==> src/rtl/pipeline_hazard_ctrl_pkg.sv <==
// Shared CPU definitions: ALU op codes, forwarding selects, branch-wait FSM states
// and the shadow-pipeline entry used by the hazard controller.
package pipeline_hazard_ctrl_pkg;

  typedef enum logic [3:0] {
    ALU_ADD  = 4'd0,
    ALU_SUB  = 4'd1,
    ALU_AND  = 4'd2,
    ALU_OR   = 4'd3,
    ALU_XOR  = 4'd4,
    ALU_NOR  = 4'd5,
    ALU_SLT  = 4'd6,
    ALU_SLTU = 4'd7,
    ALU_SLL  = 4'd8,
    ALU_SRL  = 4'd9,
    ALU_SRA  = 4'd10,
    ALU_LUI  = 4'd11
  } alu_op_e;

  typedef enum logic [1:0] {
    FWD_RF  = 2'd0,
    FWD_EXE = 2'd1,
    FWD_MEM = 2'd2,
    FWD_WB  = 2'd3
  } fwd_sel_e;

  typedef enum logic {
    BR_ST_IDLE = 1'b0,
    BR_ST_WAIT = 1'b1
  } br_state_e;

  localparam int BR_WAIT_DEFAULT = 3;

  typedef struct packed {
    logic       valid;
    logic       wen;
    logic [4:0] dest;
    logic       is_load;
  } shadow_t;

  // Register 0 is hardwired, so a write to it never produces a value worth forwarding.
  function automatic logic shadow_hit(input shadow_t e, input logic [4:0] src);
    return e.valid && e.wen && (e.dest == src) && (e.dest != 5'd0);
  endfunction

endpackage

==> src/rtl/pipeline_hazard_ctrl_fwd_select.sv <==
// Priority forwarding match for one decode source operand: EXE, then MEM, then WB.
module fwd_select
  import pipeline_hazard_ctrl_pkg::*;
(
  input  logic       use_src,
  input  logic [4:0] src,
  input  shadow_t    exe,
  input  shadow_t    mem,
  input  shadow_t    wb,
  output fwd_sel_e   sel
);

  always_comb begin
    sel = FWD_RF;
    if (use_src && (src != 5'd0)) begin
      // A load in EXE has no data yet; the load-use stall holds decode until it reaches MEM.
      if (shadow_hit(exe, src))      sel = exe.is_load ? FWD_RF : FWD_EXE;
      else if (shadow_hit(mem, src)) sel = FWD_MEM;
      else if (shadow_hit(wb, src))  sel = FWD_WB;
    end
  end

endmodule

==> src/rtl/pipeline_hazard_ctrl.sv <==
// Hazard controller: shadow pipeline, load-use stall, operand forwarding selects
// and a fixed-length branch-wait sequence.
//
// state      | meaning
// BR_ST_IDLE | normal issue; a control transfer may be accepted
// BR_ST_WAIT | counting down BR_WAIT stall cycles after an accepted control transfer
module pipeline_hazard_ctrl
  import pipeline_hazard_ctrl_pkg::*;
#(
  parameter int BR_WAIT = BR_WAIT_DEFAULT
) (
  input  logic       clk,
  input  logic       reset,
  input  logic       de_valid,
  input  logic [4:0] de_rs,
  input  logic [4:0] de_rt,
  input  logic       de_use_rs,
  input  logic       de_use_rt,
  input  logic       de_wen,
  input  logic [4:0] de_dest,
  input  logic       de_is_load,
  input  logic       de_is_br,
  output logic       stall,
  output logic       exe_bubble,
  output logic [1:0] fwd_rs_sel,
  output logic [1:0] fwd_rt_sel,
  output logic       br_busy
);

  localparam int CNT_W = $clog2(BR_WAIT + 1);

  shadow_t          exe_q, exe_d;
  shadow_t          mem_q, mem_d;
  shadow_t          wb_q,  wb_d;
  br_state_e        state_q, state_d;
  logic [CNT_W-1:0] cnt_q, cnt_d;
  logic             load_use;
  fwd_sel_e         rs_sel, rt_sel;

  always_comb begin
    load_use = 1'b0;
    if (exe_q.is_load && shadow_hit(exe_q, exe_q.dest)) begin
      load_use = (de_use_rs && (de_rs == exe_q.dest)) ||
                 (de_use_rt && (de_rt == exe_q.dest));
    end
  end

  always_comb begin
    state_d = state_q;
    cnt_d   = cnt_q;
    br_busy = 1'b0;
    case (state_q)
      BR_ST_IDLE: begin
        // Load stall wins; the branch is re-presented and accepted next cycle.
        if (de_valid && de_is_br && !load_use) begin
          state_d = BR_ST_WAIT;
          cnt_d   = CNT_W'(BR_WAIT);
        end
      end
      BR_ST_WAIT: begin
        br_busy = 1'b1;
        if (cnt_q == CNT_W'(1)) begin
          state_d = BR_ST_IDLE;
          cnt_d   = '0;
        end else begin
          cnt_d = cnt_q - CNT_W'(1);
        end
      end
      default: begin
        state_d = BR_ST_IDLE;
        cnt_d   = '0;
      end
    endcase
  end

  assign stall      = load_use || (state_q == BR_ST_WAIT);
  assign exe_bubble = stall;

  always_comb begin
    mem_d = exe_q;
    wb_d  = mem_q;
    exe_d = '0;
    if (de_valid && !stall) begin
      exe_d.valid   = 1'b1;
      exe_d.wen     = de_wen;
      exe_d.dest    = de_dest;
      exe_d.is_load = de_is_load;
    end
  end

  always_ff @(posedge clk or posedge reset) begin
    if (reset) begin
      exe_q   <= '0;
      mem_q   <= '0;
      wb_q    <= '0;
      state_q <= BR_ST_IDLE;
      cnt_q   <= '0;
    end else begin
      exe_q   <= exe_d;
      mem_q   <= mem_d;
      wb_q    <= wb_d;
      state_q <= state_d;
      cnt_q   <= cnt_d;
    end
  end

  fwd_select u_fwd_rs (
    .use_src (de_use_rs),
    .src     (de_rs),
    .exe     (exe_q),
    .mem     (mem_q),
    .wb      (wb_q),
    .sel     (rs_sel)
  );

  fwd_select u_fwd_rt (
    .use_src (de_use_rt),
    .src     (de_rt),
    .exe     (exe_q),
    .mem     (mem_q),
    .wb      (wb_q),
    .sel     (rt_sel)
  );

  assign fwd_rs_sel = rs_sel;
  assign fwd_rt_sel = rt_sel;

endmodule

==> config.mk <==
export PLATFORM = asap7
export DESIGN_NAME = pipeline_hazard_ctrl
export DESIGN_NICKNAME = d
export VERILOG_FILES = /design/src/rtl/pipeline_hazard_ctrl_pkg.sv /design/src/rtl/pipeline_hazard_ctrl_fwd_select.sv /design/src/rtl/pipeline_hazard_ctrl.sv
export SDC_FILE = /design/constraint.sdc
export NUM_CORES = 1
export LEC_CHECK = 0
export BUFFER_PORTS_ARGS = -buffer_cell BUFx3_ASAP7_75t_R
export CAP_MARGIN = 20
export CORE_ASPECT_RATIO = 0.8
export CORE_MARGIN = 1.5
export CORE_UTILIZATION = 57
export CORNER = TC
export CTS_BUF_LIST = BUFx16f_ASAP7_75t_R
export DETAILED_ROUTE_END_ITERATION = 10
export PLACE_DENSITY_LB_ADDON = 0.2
export SLEW_MARGIN = 20
export SYNTH_ARGS = -nofsm -noshare
export SYNTH_HDL_FRONTEND = slang
export SYNTH_HIERARCHICAL = 1
export SYNTH_MINIMUM_KEEP_SIZE = 0
export SYNTH_SLANG_ARGS = --single-unit
==> constraint.sdc <==
# times in ps, capacitances in fF
create_clock -name clk -period 320 [get_ports clk]
set_clock_uncertainty 5 [all_clocks]
set_input_delay 32 -clock clk [delete_from_list [all_inputs] [get_ports clk]]
set_output_delay 32 -clock clk [all_outputs]
set_load 0.5 [all_outputs]
==> asap7_excerpts/config.mk <==
# Excerpt of asap7/config.mk
# A value set with ?= is a default, which the design's own settings replace.
export DONT_USE_CELLS          = *x1p*_ASAP7* *xp*_ASAP7*
export DONT_USE_CELLS          += SDF* ICG*
export MIN_ROUTING_LAYER       ?= M2
export MIN_CLK_ROUTING_LAYER   ?= M4
export MAX_ROUTING_LAYER       ?= M7
==> asap7_excerpts/tech.lef <==
# Excerpt of asap7/lef/asap7_tech_1x_201209.lef
LAYER M2
  TYPE ROUTING ;
  DIRECTION HORIZONTAL ;
  WIDTH 0.018 ;
  PITCH 0.045 0.036 ;
END M2
LAYER M3
  TYPE ROUTING ;
  DIRECTION VERTICAL ;
  PITCH 0.036 ;
  WIDTH 0.018 ;
END M3
LAYER M4
  TYPE ROUTING ;
  DIRECTION HORIZONTAL ;
  PITCH 0.048 ;
  WIDTH 0.024 ;
END M4
LAYER M5
  TYPE ROUTING ;
  DIRECTION VERTICAL ;
  PITCH 0.048 ;
  WIDTH 0.024 ;
END M5
LAYER M6
  TYPE ROUTING ;
  DIRECTION HORIZONTAL ;
  PITCH 0.064 ;
  WIDTH 0.032 ;
END M6
LAYER M7
  TYPE ROUTING ;
  DIRECTION VERTICAL ;
  PITCH 0.064 ;
  WIDTH 0.032 ;
  TYPE ROUTING ;
  DIRECTION VERTICAL ;
END M7
# Excerpt of asap7/lef/asap7sc7p5t_28_R_1x_220121a.lef
SITE asap7sc7p5t
  CLASS CORE ;
  SIZE 0.054 BY 0.270 ;
END asap7sc7p5t
==> asap7_excerpts/setRC.tcl <==
# Excerpt of asap7/setRC.tcl
# Resistance in kohm and capacitance in fF, per um of wire. Final timing uses extracted values instead.
set_layer_rc -layer M2 -resistance 4.62311E-02 -capacitance 1.84542E-01
set_layer_rc -layer M3 -resistance 3.63251E-02 -capacitance 1.53955E-01
set_layer_rc -layer M4 -resistance 2.03083E-02 -capacitance 1.89434E-01
set_layer_rc -layer M5 -resistance 1.93005E-02 -capacitance 1.71593E-01
set_layer_rc -layer M6 -resistance 1.18619E-02 -capacitance 1.76146E-01
set_layer_rc -layer M7 -resistance 1.25311E-02 -capacitance 1.47030E-01
set_wire_rc -signal -resistance 3.23151E-02 -capacitance 1.73323E-01
set_wire_rc -clock -resistance 5.13971E-02 -capacitance 1.44549E-01
==> asap7_excerpts/cells.lib <==
/* Excerpt of the cell library that the flow read, with its values unchanged. It holds, for a
   selection of cell families, the type with the most total area after synthesis (run 1). It also
   covers part of the worst setup path after layout (run 1). Delay tables are given for some arcs of
   that path. Further tables are examples, with their first few index points only. All files have
   the units and conditions of the first. Everything else is left out. */
/* asap7/lib/NLDM/asap7sc7p5t_INVBUF_RVT_TT_nldm_220122.lib.gz */
library (asap7sc7p5t_INVBUF_RVT_TT_nldm_211120) {
  delay_model : table_lookup;
  capacitive_load_unit (1,ff);
  leakage_power_unit : "1pW";
  time_unit : "1ps";
  voltage_unit : "1V";
  input_threshold_pct_fall : 50;
  input_threshold_pct_rise : 50;
  nom_temperature : 25;
  nom_voltage : 0.7;
  output_threshold_pct_fall : 50;
  output_threshold_pct_rise : 50;
  slew_lower_threshold_pct_fall : 10;
  slew_lower_threshold_pct_rise : 10;
  slew_upper_threshold_pct_fall : 90;
  slew_upper_threshold_pct_rise : 90;
  operating_conditions (PVT_0P7V_25C) {
    process : 1;
    temperature : 25;
    voltage : 0.7;
  }
  cell (INVx1_ASAP7_75t_R) {
    area : 0.04374;
    leakage_power () {
      value : 51.1588;
    }
    pin (Y) {
      direction : output;
      function : "!A";
    }
    pin (A) {
      direction : input;
      capacitance : 0.619928;
      rise_capacitance : 0.619928;
      fall_capacitance : 0.619647;
    }
  }
}
/* asap7/lib/NLDM/asap7sc7p5t_OA_RVT_TT_nldm_211120.lib.gz */
library (asap7sc7p5t_OA_RVT_TT_nldm_211120) {
  lu_table_template (delay_template_7x7_x1) {
    variable_1 : input_net_transition;
    variable_2 : total_output_net_capacitance;
  }
  cell (OA211x2_ASAP7_75t_R) {
    area : 0.11664;
    pin (Y) {
      direction : output;
      function : "(A1 * B * C) + (A2 * B * C)";
      timing () {
        related_pin : "A2";
        timing_sense : positive_unate;
        timing_type : combinational;
        cell_fall (delay_template_7x7_x1) {
          index_1 ("5, 10, 20, 40, 80, 160, 320");
          index_2 ("1.44, 2.88, 5.76, 11.52, 23.04, 46.08, 92.16");
          values ( \
            "31.5578, 35.5282, 41.8861, 52.5695, 72.0952, 109.872, 184.95", \
            "32.887, 36.8456, 43.1907, 53.945, 73.4635, 111.245, 186.321", \
            "35.7935, 39.7477, 46.1009, 56.8596, 76.3913, 114.163, 189.254", \
            "42.454, 46.3592, 52.7151, 63.1819, 82.8913, 120.75, 195.743", \
            "53.2941, 57.3994, 63.9327, 74.7721, 94.315, 132.015, 206.982", \
            "68.507, 72.948, 79.8174, 90.9587, 110.754, 148.618, 223.711", \
            "90.3945, 95.163, 102.684, 114.278, 134.36, 172.45, 247.637" \
          );
        }
      }
    }
    pin (A1) {
      direction : input;
      capacitance : 0.488092;
      rise_capacitance : 0.483123;
      fall_capacitance : 0.488092;
    }
    pin (A2) {
      direction : input;
      capacitance : 0.516908;
      rise_capacitance : 0.516651;
      fall_capacitance : 0.516908;
    }
    pin (B) {
      direction : input;
      capacitance : 0.393812;
      rise_capacitance : 0.393812;
      fall_capacitance : 0.387549;
    }
    pin (C) {
      direction : input;
      capacitance : 0.404454;
      rise_capacitance : 0.404454;
      fall_capacitance : 0.395856;
    }
  }
}
/* asap7/lib/NLDM/asap7sc7p5t_SEQ_RVT_TT_nldm_220123.lib */
library (asap7sc7p5t_SEQ_RVT_TT_nldm_220123) {
  lu_table_template (delay_template_7x7) {
    variable_1 : input_net_transition;
    variable_2 : total_output_net_capacitance;
  }
  power_lut_template (passive_power_template_7x1) {
    variable_1 : input_transition_time;
  }
  cell (DFFASRHQNx1_ASAP7_75t_R) {
    area : 0.37908;
    leakage_power () {
      value : 288.555;
    }
    pin (QN) {
      direction : output;
      function : "IQN";
      timing () {
        related_pin : "CLK";
        timing_sense : non_unate;
        timing_type : rising_edge;
        cell_fall (delay_template_7x7) {
          index_1 ("5, 10, 20, 40, 80, 160, 320");
          index_2 ("0.72, 1.44, 2.88, 5.76, 11.52, 23.04, 46.08");
          values ( \
            "52.3163, 58.133, 67.2161, 80.6453, 102.26, 141.037, 216.121", \
            "54.0278, 59.8579, 68.9454, 82.3745, 103.994, 142.767, 217.848", \
            "57.3852, 63.2169, 72.3062, 85.7377, 107.359, 146.133, 221.215", \
            "63.0432, 68.8819, 77.9739, 91.4094, 113.046, 151.79, 226.828", \
            "71.2421, 77.1001, 86.1947, 99.6339, 121.274, 160.028, 235.072", \
            "82.509, 88.3227, 97.4044, 110.844, 132.466, 171.227, 246.26", \
            "97.6352, 103.419, 112.47, 125.896, 147.549, 186.348, 261.403" \
          );
        }
      }
    }
    pin (CLK) {
      direction : input;
      capacitance : 0.462899;
      rise_capacitance : 0.462899;
      fall_capacitance : 0.461096;
      internal_power () {
        when : "(!D * !RESETN * !SETN * !QN)";
        rise_power (passive_power_template_7x1) {
          index_1 ("5, 10");
          values ( \
            "0.267014, 0.264108" \
          );
        }
      }
    }
    pin (D) {
      direction : input;
      capacitance : 0.561679;
      rise_capacitance : 0.561679;
      fall_capacitance : 0.558755;
    }
    pin (RESETN) {
      direction : input;
      capacitance : 0.73979;
      rise_capacitance : 0.73979;
      fall_capacitance : 0.737324;
    }
    pin (SETN) {
      direction : input;
      capacitance : 1.07945;
      rise_capacitance : 1.07724;
      fall_capacitance : 1.07945;
    }
    ff (IQN,IQNN) {
      clear : "!SETN";
      clocked_on : "CLK";
      next_state : "!D";
      preset : "!RESETN";
    }
  }
}
/* asap7/lib/NLDM/asap7sc7p5t_SIMPLE_RVT_TT_nldm_211120.lib.gz */
library (asap7sc7p5t_SIMPLE_RVT_TT_nldm_211120) {
  lu_table_template (delay_template_7x7_x1) {
    variable_1 : input_net_transition;
    variable_2 : total_output_net_capacitance;
  }
  power_lut_template (power_template_7x7_x1) {
    variable_1 : input_transition_time;
    variable_2 : total_output_net_capacitance;
  }
  cell (OR4x1_ASAP7_75t_R) {
    area : 0.10206;
    pin (Y) {
      direction : output;
      function : "(A) + (B) + (C) + (D)";
      timing () {
        related_pin : "B";
        timing_sense : positive_unate;
        timing_type : combinational;
        cell_fall (delay_template_7x7_x1) {
          index_1 ("5, 10, 20, 40, 80, 160, 320");
          index_2 ("0.72, 1.44, 2.88, 5.76, 11.52, 23.04, 46.08");
          values ( \
            "34.338, 38.4063, 45.0185, 56.0514, 75.7499, 113.464, 188.187", \
            "35.3552, 39.434, 46.0291, 57.0658, 76.7878, 114.492, 189.221", \
            "37.5363, 41.6042, 48.1986, 59.2439, 78.9521, 116.69, 191.4", \
            "42.1769, 46.2311, 52.866, 63.899, 83.5631, 121.275, 196.013", \
            "49.3899, 53.6617, 60.4896, 71.8317, 91.7006, 129.451, 204.191", \
            "60.6361, 65.0833, 72.185, 83.6649, 103.801, 142.077, 216.887", \
            "78.3083, 83.2131, 90.7215, 102.581, 122.955, 161.18, 236.412" \
          );
        }
      }
    }
    pin (A) {
      direction : input;
      capacitance : 0.596175;
      rise_capacitance : 0.596175;
      fall_capacitance : 0.592498;
    }
    pin (B) {
      direction : input;
      capacitance : 0.551855;
      rise_capacitance : 0.541074;
      fall_capacitance : 0.551855;
    }
    pin (C) {
      direction : input;
      capacitance : 0.547777;
      rise_capacitance : 0.537029;
      fall_capacitance : 0.547777;
    }
    pin (D) {
      direction : input;
      capacitance : 0.567232;
      rise_capacitance : 0.554792;
      fall_capacitance : 0.567232;
    }
  }
  cell (XNOR2x2_ASAP7_75t_R) {
    area : 0.16038;
    leakage_power () {
      value : 236.537;
    }
    pin (Y) {
      direction : output;
      function : "(A * B) + (!A * !B)";
      internal_power () {
        related_pin : "B";
        when : "!A";
        rise_power (power_template_7x7_x1) {
          index_1 ("5, 10");
          index_2 ("1.44, 2.88, 5.76");
          values ( \
            "0.489691, 0.497529, 0.505231", \
            "0.485732, 0.493245, 0.500665" \
          );
        }
      }
    }
    pin (A) {
      direction : input;
      capacitance : 0.972655;
      rise_capacitance : 0.968393;
      fall_capacitance : 0.972655;
    }
    pin (B) {
      direction : input;
      capacitance : 0.940348;
      rise_capacitance : 0.940348;
      fall_capacitance : 0.83577;
    }
  }
}
After elaboration in Yosys (flattened, before gate mapping) --
Cells that the tools add are included.
Cells by class: add/subtract/negate cells 1, equality and inequality tests 10, mux-type cells 18, bitwise operators 1, reductions and logical operators 33
Operators by type and width (number):
- $eq 5x5->1 | 8
- $reduce_bool 5->1 | 5
- $logic_and 1x1->1 | 24
- $mux 2 | 10
- $mux 8 | 1
- $mux 1 | 5
- $pmux 2 s2 | 1
- $eq 2x1->1 const B | 1
- $logic_not 1->1 | 2
- $logic_or 1x1->1 | 2
- $ne 2x2->1 const B | 1
- $pmux 1 s2 | 1
- $sub 2x1->2 const B | 1
- $not 1->1 | 1
Storage, ports and cells: flip-flop bits (word level) 25, bits of input ports 23, output and inout bits 7, word-level logic and storage cells 75

Longest topological paths before layout --
Gate-level depths: netlist (run 1).
word-level depth 8, depth in mapped cells 6, mapped depth without buffers 6

Modules after synthesis --
Netlist (run 1), hierarchy kept.
By module, submodules not included:
- pipeline_hazard_ctrl | instances 1, cells each 95, area each 16.402 um2, seq. area each 10.235 um2
- fwd_select | instances 2, cells each 41, area each 4.680 um2, seq. area each 0.000 um2

Worst setup path after synthesis (run 1) --
No wires, ideal clock.
path kind reg-to-output, start reg mem_q[3] (netlist bit), end out fwd_rs_sel[0], arrival 241.1 ps, slack 41.9 ps, cell stages (with the launch flop) 7, path buffers 0, path through DFFASRHQNx1 > INVx1 > XOR2x2 > OR3x1 > OR4x1 > OA211x2 > OA211x2
On the way: word-level cells in the longest chain between the ends 6, elaborated cells on any way between the ends 7, those cells by class 1 x eq/ne; 3 x mux; 3 x reduce/logical
Ends and longest elaborated chain:
- start, declared | line pipeline_hazard_ctrl.sv:33 | shadow_t mem_q, mem_d;
- start signal, assigned | line pipeline_hazard_ctrl.sv:100 | mem_q <= mem_d;
- $eq 5x5->1 | line pipeline_hazard_ctrl_pkg.sv:43 | return e.valid && e.wen && (e.dest == src) && (e.dest != 5'd0);
- $logic_and 1x1->1 | line pipeline_hazard_ctrl_pkg.sv:43
- $logic_and 1x1->1 (*) | line pipeline_hazard_ctrl_pkg.sv:43
- $mux 2 (*) | line pipeline_hazard_ctrl_fwd_select.sv:18 | else if (shadow_hit(mem, src)) sel = FWD_MEM;
- $mux 2 (*) | line pipeline_hazard_ctrl_fwd_select.sv:17 | if (shadow_hit(exe, src)) sel = exe.is_load ? FWD_RF : FWD_EXE;
- $mux 2 (*) | line pipeline_hazard_ctrl_fwd_select.sv:15 | if (use_src && (src != 5'd0)) begin
- end, declared | line pipeline_hazard_ctrl.sv:25 | output logic [1:0] fwd_rs_sel,
Mark *: on every way between the ends. The rest lies on a longest branch, timed or not.

Final worst setup path (run 1) --
start reg mem_q[1] (netlist bit), end out fwd_rt_sel[0]
On the way: word-level cells in the longest chain between the ends 6, elaborated cells on any way between the ends 7, those cells by class 1 x eq/ne; 3 x mux; 3 x reduce/logical
Ends and longest elaborated chain:
- $eq 5x5->1 | line pipeline_hazard_ctrl_pkg.sv:43
- $logic_and 1x1->1 | line pipeline_hazard_ctrl_pkg.sv:43
- $logic_and 1x1->1 (*) | line pipeline_hazard_ctrl_pkg.sv:43
- $mux 2 (*) | line pipeline_hazard_ctrl_fwd_select.sv:18
- $mux 2 (*) | line pipeline_hazard_ctrl_fwd_select.sv:17
- $mux 2 (*) | line pipeline_hazard_ctrl_fwd_select.sv:15
- end, declared | line pipeline_hazard_ctrl.sv:26 | output logic [1:0] fwd_rt_sel,
Marks and branches as above.

Cells and area after synthesis (run 1), for the excerpt's cell types --
Cells by type:
- DFFASRHQNx1 | number 27, total area 10.235 um2
- XNOR2x2 | number 14, total area 2.245 um2
- INVx1 | number 35, total area 1.531 um2
- OA211x2 | number 7, total area 0.816 um2
- OR4x1 | number 4, total area 0.408 um2
- other types (22) | number 90, total area 10.527 um2
- all cells | number 177, total area 25.763 um2

Cell delays on the worst setup path of the routed design (run 1) --
Extracted parasitics: loads include the wires, and delays are computed at the effective capacitance, not at the whole load.
Launch: path kind reg-to-output, clock arrival at the launching flip-flop 36.2 ps
Arcs:
- DFFASRHQNx1 | arc CLK to QN, edge in and out rise to fall, wire delay to the input 0.0 ps, input slew 11.1 ps, output load 1.47 fF, arc delay 60.4 ps
- INVx2 | arc A to Y, edge in and out fall to rise, wire delay to the input 0.2 ps, input slew 27.8 ps, output load 3.01 fF, arc delay 17.0 ps
- XOR2x2 | arc A to Y, edge in and out rise to fall, wire delay to the input 0.4 ps, input slew 20.2 ps, output load 1.05 fF, arc delay 29.7 ps
- OR3x1 | arc C to Y, edge in and out fall to fall, wire delay to the input 0.1 ps, input slew 10.4 ps, output load 1.00 fF, arc delay 30.5 ps
- OR4x1 | arc B to Y, edge in and out fall to fall, wire delay to the input 0.1 ps, input slew 13.8 ps, output load 1.49 fF, arc delay 40.4 ps
- OA211x2 | arc B to Y, edge in and out fall to fall, wire delay to the input 0.1 ps, input slew 19.7 ps, output load 0.64 fF, arc delay 37.8 ps
- OA211x2 | arc A2 to Y, edge in and out fall to fall, wire delay to the input 0.0 ps, input slew 12.7 ps, output load 0.80 fF, arc delay 31.9 ps
- BUFx3 | arc A to Y, edge in and out fall to fall, wire delay to the input 0.1 ps, input slew 13.2 ps, output load 0.73 fF, arc delay 18.4 ps
At the end point: arrival 303.5 ps, required time 283.0 ps, slack -20.5 ps

==> flow_summary.yaml, run 1 <==
run_status:
  status: "finished, violations left"
  violations: "negative setup slack"
final_layout:
  final_common_cell: "BUFx3"
  syn_to_final_growth_pct: 24.8
  num_antenna_cells: 0
  nets: 257
  layout_common_cells: "BUFx3 (35), INVx1 (30), DFFASRHQNx1 (25), TIEHIx1 (25), XNOR2x2 (14)"
  layout-drive-gt1-share_pct: 43.8
critical_path:
  cp_slowest_cell: "DFFASRHQNx1"
  cp-startpoint: "mem_q[1]"
  critPathArrivalTime_ps: 304
  worst-path-stages: 7
  worstSetupPathType: "flop to primary output"
  end_kind: "primary output"
  crit_path_start_kind: "flop"
  cp_common_cell: "OA211x2"
  cp_data_required_time_ps: 283
  path_max_fanout: 3
  critPathTopFamily: "simple AND/OR/NAND/NOR gates"
  reg2reg_depth: 5
  r2r_slack_ps: 55
  crit_buf_inv: 2
  crit_chain: "INVx2, XOR2x2, OR3x1, OR4x1, OA211x2, OA211x2, BUFx3"
  crit_end: "fwd_rt_sel[0]"
  r2r_end: "exe_q[4]"
  max_stage_delay_ps: 60
  crit-reg2reg-launch: "exe_q[3]"
synth:
  synth_area_per_cell_um2: 0.144
  synthCells: 173
  syn-cell-area_um2: 24.9
  yosys_warnings: 34
grt:
  gr-total-overflow: 0
  grt_start_max_net_pins: 26
  grtUsageTotal_pct: 6.80
  grt_pass1_vias: 1706
  grt_pass1_wl_um: 808
cts:
  cts_inserted_buffers: 3
  cts_max_path_buffers: 2
  cts_root_buf: "BUFx16f"
  clkTransAtPathRegs_ps: 11
  tritoncts: "built"
  htreeDepth: 1
  clk_latency_ps: 37
  cts_sinks: 25
sta:
  min_period_ps: 341
  slew_headroom_pct: 34.8
  max_freq_ghz: 2.94
  rsz0062_at_grt: "yes"
  period_share_pct: 106
  setup_viol: 2
  finalHoldViolCount: 0
  whs_ps: 6.85
  fin_tns_setup_ps: -38.6
  tightestPinTransition_ps: 209
  finalMaxSlewViolations: 0
  finalWorstSetupSlack_ps: -20.5
drt:
  route.m4.wl_um: 56
  first_iter_violations: 29
  drt-total-wl_um: 511
  m3_length_um: 255
  via_per_inst: 6.59
  num_vias: 1813
  ant_nets: 0
  wire_per_inst_um: 1.86
  drc: 0
  wl_m2_um: 176
  firstDrtPassIters: 4
floorplan:
  fp.dieH_um: 8.91
  dieArea_um2: 92.6
  core_um2: 41.6
  pin_count: 30
  initial_core_util_pct: 59.8
  die_w_um: 10.4
  rows: 21
power:
  leakage_nw: 22.6
  power.total_w: 0.000341
  power_density_mw_per_mm2: 11000
  peakVddDrop_uv: 5650
placed_design:
  portBuffers: 29
  place.gp.congestion: 0.567
  hpwl_um: 402
job:
  drv_cap: 0
hold_path:
  hold_path.class: "input port to flop"
==> metal layers <==
layer	vias up	GRT usage [%]	part of all wire [%]
M1	663	-	-
M2	995	13.7	34
M3	135	14.8	50
M4	20	2.01	11
M5	0	2.49	4.5
M6	0	0	0
M7	-	0	0
==> state kept, by name, indices dropped and copies added (netlist names) <==
name     flops
exe_q        8
mem_q        7
state_q      1
wb_q         7
cnt_q        2
==> power by group <==
group / total, W / leakage (nW) / internal (W) / switching (W)
logic: 0.000136 / 17.2 / 0.0000714 / 0.0000644
registers: 0.000106 / 3.83 / 0.0000928 / 0.0000130
clock network: 0.0000995 / 1.59 / 0.0000658 / 0.0000336
total: 0.000341 / 22.6 / 0.000230 / 0.000111
==> stage by stage <==
step                      cells  setup slack [ps]  util [%]  instance area, um^2
after CTS                   275             -15.7      74.6                 31.1
after global placement      267              18.1      71.3                 29.7
after detailed placement    267              11.7      71.3                 29.7
after global routing        275             -24.4      74.7                 31.1
final                       275             -20.5      74.7                 31.1
after floorplan             197              41.9         -                 26.0
==> what timing repair did <==
item                                    CTS  global route
endpoints found under the setup margin    2             2
hold buffers                              0             0
setup buffers                             4             0
pin swaps                                 2             5
gates resized for setup                   2             1
==> worst min-delay path by stage <==
stage | slack, ps | cells after the start | startpoint | to
final | 7 | 2 | de_is_load | exe_q[0]
after global routing | 6 | 2 | de_dest[0] | exe_q[1]
after floorplan | 32 | 1 | de_is_load | exe_q[0]
after CTS | 6 | 2 | de_wen | exe_q[6]
after global placement | 47 | 2 | de_wen | exe_q[6]
after detailed placement | 48 | 2 | de_dest[2] | exe_q[3]
==> cell type report <==
cell class	instances	area (um^2)
Clock buffer	3	0.962
Clock inverter	1	0.0583
Fill cell	207	10.5
Inverter	38	1.79
Multi-Input combinational cell	106	13.4
Sequential cell	25	9.48
Tap cell	42	1.22
Tie cell	25	1.09
Timing Repair Buffer	35	3.06
Power figures use the tool's default switching activity.
==> run 2, diff against run 1 <==
CORE_UTILIZATION = 61   (was 57)
clock period = 431 ps   (was 320 ps; I/O delays follow)
==> run 2 against run 1 <==
  * The flow now finishes without violations
  * Final area is 1.9% lower
  * Critical path depth stayed put
  * Via count is 2.8% lower
  * Combinational power is 31% lower
  * Total power is 26% lower
  * Count of clock-buffer cells in the layout stayed put
  * Non-clock buffer count is 6 lower
  * Sequential cell count stayed put
  * Die area is 4.5% lower
  * Routed wire length is 0.59% lower
  * Largest power group unchanged
  * Highest routed layer unchanged
==> flow_summary.yaml, run 2 (synthesis gave the netlist of run 1 again) <==
run_status:
  status: "completed"
grt:
  grt_start_max_net_pins: 26
  grt_pass1_vias: 1692
  gr-total-overflow: 0
  grt_pass1_wl_um: 816
  grtUsageTotal_pct: 7.15
sta:
  finalMaxSlewViolations: 0
  max_freq_ghz: 2.79
  tightestPinTransition_ps: 211
  min_period_ps: 358
  finalHoldViolCount: 0
  setup_viol: 0
  fin_tns_setup_ps: 0
  period_share_pct: 83.1
  slew_headroom_pct: 34.1
  rsz0062_at_grt: "no"
power:
  power_density_mw_per_mm2: 8260
  leakage_nw: 21.4
  peakVddDrop_uv: 3730
  power.total_w: 0.000252
final_layout:
  final_common_cell: "INVx1"
  syn_to_final_growth_pct: 22.4
  fillers: 174
  nets: 251
  regMostFlops: "exe_q"
  largest_register_ffs: 8
  layout_common_cells: "INVx1 (33), BUFx3 (29), DFFASRHQNx1 (25), TIEHIx1 (25), XNOR2x2 (14)"
  layout-drive-gt1-share_pct: 41.0
  final_cell_area_um2: 30.5
  num_antenna_cells: 0
  top_regs: "exe_q x8, mem_q x7, wb_q x7"
  postLayoutCoreUtil_pct: 79.2
cts:
  cts_inserted_buffers: 3
  cts_max_path_buffers: 2
  ctsResizeCount: 0
  holdBufCountCts: 0
  tritoncts: "built"
  cts_sinks: 25
  clkTransAtPathRegs_ps: 12
  cts_setup_buffers: 0
  clk_latency_ps: 37
  cts_root_buf: "BUFx16f"
  htreeDepth: 1
floorplan:
  rows: 20
  pin_count: 30
  dieArea_um2: 88.4
  initial_core_util_pct: 64.7
  die_w_um: 10.1
  fp.dieH_um: 8.72
  core_um2: 38.5
critical_path:
  critPathArrivalTime_ps: 310
  crit_path_start_kind: "flop"
  cp_data_required_time_ps: 383
  r2r_slack_ps: 160
  path_max_fanout: 5
  crit-reg2reg-launch: "exe_q[3]"
  cp-startpoint: "mem_q[1]"
  crit_end: "fwd_rs_sel[0]"
  cp_common_cell: "OA211x2"
  r2r_end: "exe_q[4]"
  reg2reg_depth: 5
  end_kind: "primary output"
  worstSetupPathType: "flop to primary output"
  crit_chain: "INVx1, XOR2x2, OR3x1, OR4x1, OA211x2, OA211x2, BUFx3"
  cp_slowest_cell: "DFFASRHQNx1"
  max_stage_delay_ps: 54
drt:
  drc: 0
  first_iter_violations: 60
  num_vias: 1763
  via_per_inst: 6.60
  firstDrtPassIters: 3
  ant_nets: 0
  drt-total-wl_um: 508
  wire_per_inst_um: 1.90
hold_path:
  hold_path.class: "input port to flop"
  worstHoldPathCells: 2
placed_design:
  portBuffers: 29
  hpwl_um: 406
  placed_area_um2: 29.5
  place.gp.congestion: 0.522
job:
  drv_cap: 0
run 2: cell count changes in the layout (fill, tap and decap cells not counted):
cell / before / now
INVx2: 8 / 4
BUFx3: 35 / 29
INVx1: 30 / 33
INVx4: 0 / 1
run 2: worst min path at each step:
stage,startpoint,to
after floorplan,de_is_load,exe_q[0]
after global placement,mem_q[6],wb_q[6]
after detailed placement,mem_q[6],wb_q[6]
after CTS,de_wen,exe_q[6]
after global routing,de_wen,exe_q[6]
final,de_wen,exe_q[6]
run 2: final cells by class:
| type | count | area (um^2) | share of cell area (%) |
|---|---|---|---|
| Tie cell | 25 | 1.09 | 3.59 |
| Clock buffer | 3 | 0.962 | 3.15 |
| Inverter | 38 | 1.75 | 5.74 |
| Tap cell | 40 | 1.17 | 3.82 |
| Multi-Input combinational cell | 106 | 13.4 | 44.0 |
| Clock inverter | 1 | 0.0875 | 0.287 |
| Sequential cell | 25 | 9.48 | 31.1 |
| Timing Repair Buffer | 29 | 2.54 | 8.32 |
run 2: worst max-delay path, delay by kind of cell, from the launching register on:
kind	cells	cell delay [ps]
AND/OR/NAND/NOR	2	73
flip-flops	1	54
buffers and inverters	2	44
AO/OA/AOI/OAI	2	70
XOR/XNOR	1	33
run 2: layer usage:
metal / part of all wire [%] / wire, um / global-route usage [%]
M7: 0 / 0 / 0
M6: 0 / 0 / 0
M5: 3.5 / 18 / 1.90
M4: 12 / 60 / 2.14
M3: 50 / 256 / 14.8
M2: 34 / 172 / 16.0
run 2: stage by stage:
| stage | hold slack, ps | cells | setup WS [ps] |
|---|---|---|---|
| global placement | 48.2 | 263 | 119 |
| global route | 16.9 | 267 | 68.4 |
| floorplan | 42.8 | 197 | 142 |
| detailed placement | 49.0 | 263 | 116 |
| finish | 17.8 | 267 | 72.6 |
| CTS | 17.1 | 267 | 74.2 |
run 2: report_power, final:
group / internal, W / switching (W)
logic: 0.0000505 / 0.0000433
registers: 0.0000689 / 0.0000132
clock network: 0.0000495 / 0.0000265
==> run 3, diff against run 2 <==
ABC_AREA = 1   (was default)
CORE_UTILIZATION = 59   (was 61)
clock period = 342 ps   (was 431 ps; I/O delays follow)
==> run 3 against run 2 <==
  * Worst hold slack worse by 9.3 ps
  * Clock power up 29%
  * Highest routed layer unchanged
  * Combinational power up 42%
  * Via count up 5.8%
  * Largest power group unchanged
  * Sequential power up 27%
  * Critical path depth up 3
  * Die area up 14%
  * Largest cell class unchanged
  * Critical path type unchanged
  * Synthesized cell count up 28%
  * Register-to-register slack worse by 78 ps
==> flow_summary.yaml, run 3 <==
final_layout:
  nets: 296
  instances_no_fill: 316
  num_antenna_cells: 0
  layout_common_cells: "INVx1 (40), BUFx3 (29), DFFASRHQNx1 (25), TIEHIx1 (25)"
  multi_input_area_um2: 16.3
  largest_register_ffs: 8
  top_regs: "exe_q x8, mem_q x7, wb_q x7"
  layout-drive-gt1-share_pct: 31.3
  final_cell_area_um2: 34.2
  regMostFlops: "exe_q"
  final_common_cell: "INVx1"
  layout.area.seq_um2: 9.48
  syn_to_final_growth_pct: 17.8
  fillers: 268
cts:
  clkTransAtPathRegs_ps: 12
  cts_inserted_buffers: 3
  cts_sinks: 25
  htreeDepth: 1
  clk_latency_ps: 38
  cts_max_path_buffers: 2
  tritoncts: "built"
  cts_root_buf: "BUFx16f"
hold_path:
  hold_path.class: "input port to flop"
critical_path:
  crit_buf_inv: 3
  critPathTopFamily: "flip-flops"
  path_max_fanout: 5
  worstSetupPathType: "flop to primary output"
  cp_slowest_cell: "DFFASRHQNx1"
  end_kind: "primary output"
  max_stage_delay_ps: 75
  cp_common_cell: "NOR2x1"
  critPathArrivalTime_ps: 281
  cp_data_required_time_ps: 303
  r2r_slack_ps: 82
  crit_chain: "INVx2, INVx1, NOR2x1, NOR2x1, NAND2x1, NOR2x1, NAND2x2, OAI21x1, AOI21x1, BUFx3"
  crit_path_start_kind: "flop"
placed_design:
  place.gp.congestion: 0.517
  placed_area_um2: 33.1
  place_inst: 312
  hpwl_um: 418
  place_ws_ps: 53.8
  portBuffers: 29
drt:
  drc: 0
  wire_per_inst_um: 1.56
  firstDrtPassIters: 4
  m3_length_um: 244
  route.m4.wl_um: 47
  ant_nets: 0
  drt-total-wl_um: 493
  first_iter_violations: 26
  num_vias: 1865
  via_per_inst: 5.90
  wl_m2_um: 183
  top_layer: "M5"
floorplan:
  core_um2: 46.5
  die_w_um: 10.8
  initial_core_util_pct: 62.5
  dieArea_um2: 101
  pin_count: 30
  fp.dieH_um: 9.28
  rows: 22
sta:
  rsz0062_at_grt: "no"
  finalWorstSetupSlack_ps: 22.3
  finalMaxSlewViolations: 0
  min_period_ps: 320
  period_share_pct: 93.5
  whs_ps: 8.47
  slew_headroom_pct: 35.5
  finalHoldViolCount: 0
  tightestPinTransition_ps: 206
  max_freq_ghz: 3.13
  fin_tns_setup_ps: 0
  setup_viol: 0
grt:
  grt_pass1_vias: 1800
  grt_pass1_wl_um: 832
  gr-total-overflow: 0
  grt_start_max_net_pins: 26
  grtUsageTotal_pct: 6.31
power:
  peakVddDrop_uv: 4560
  leakage_nw: 23.2
  power_density_mw_per_mm2: 9800
synth:
  synthCells: 222
  synth_area_per_cell_um2: 0.131
  syn-cell-area_um2: 29.1
  yosys_warnings: 34
job:
  drv_cap: 0
run_status:
  status: "completed"
## run 3: worst paths after layout
| kind | startpoint | depth (start not counted) | to |
|---|---|---|---|
| max in group asynchronous | reset | 2 | mem_q[3] |
| hold / removal | de_dest[4] | 2 | exe_q[5] |
| setup / recovery | exe_q[1] | 10 | fwd_rs_sel[0] |
| setup reg to reg | exe_q[5] | 5 | exe_q[2] |
| min in group asynchronous | reset | 2 | wb_q[6] |
| hold reg to reg | mem_q[5] | 1 | wb_q[5] |
## run 3: worst register-to-register path: stages (launching register included)
cell,delay (ps)
DFFASRHQNx1,76
XOR2x2,39
NAND2x1,15
NOR3x1,16
OAI21x1,41
AND4x2,48
## run 3: repair_timing
item,CTS,global route
hold buffers,0,0
setup endpoints to repair,0,1
setup buffers,0,0
gates resized for setup,0,1
## run 3: per-stage QoR
step / power, W / utilization (%)
after floorplan: 0.000217 / -
after global placement: 0.000237 / 71.2
after detailed placement: 0.000239 / 71.2
after CTS: 0.000336 / 73.5
after global routing: 0.000347 / 73.6
final: 0.000335 / 73.6
## run 3: per-layer routing
metal | vias to the layer above | GRT usage [%]
M7 | - | 0
M6 | 0 | 0
M5 | 0 | 1.77
M4 | 16 | 2.11
M3 | 101 | 12.7
M2 | 1015 | 14.1
M1 | 733 | -
## run 3: report_power, final
group          switching (W)  leakage, nW  internal, W
Sequential         0.0000161         3.84    0.0000877
Clock              0.0000351         1.69    0.0000632
Combinational      0.0000725         17.7    0.0000607
## run 3: final cells by class
type,instances,area share [%]
clock buffer,3,2.81
tap,44,3.75
sequential,25,27.7
multi-input combinational,138,47.6
timing repair buffer,29,7.41
clock inverter,1,0.341
inverter,51,7.16
tie,25,3.20
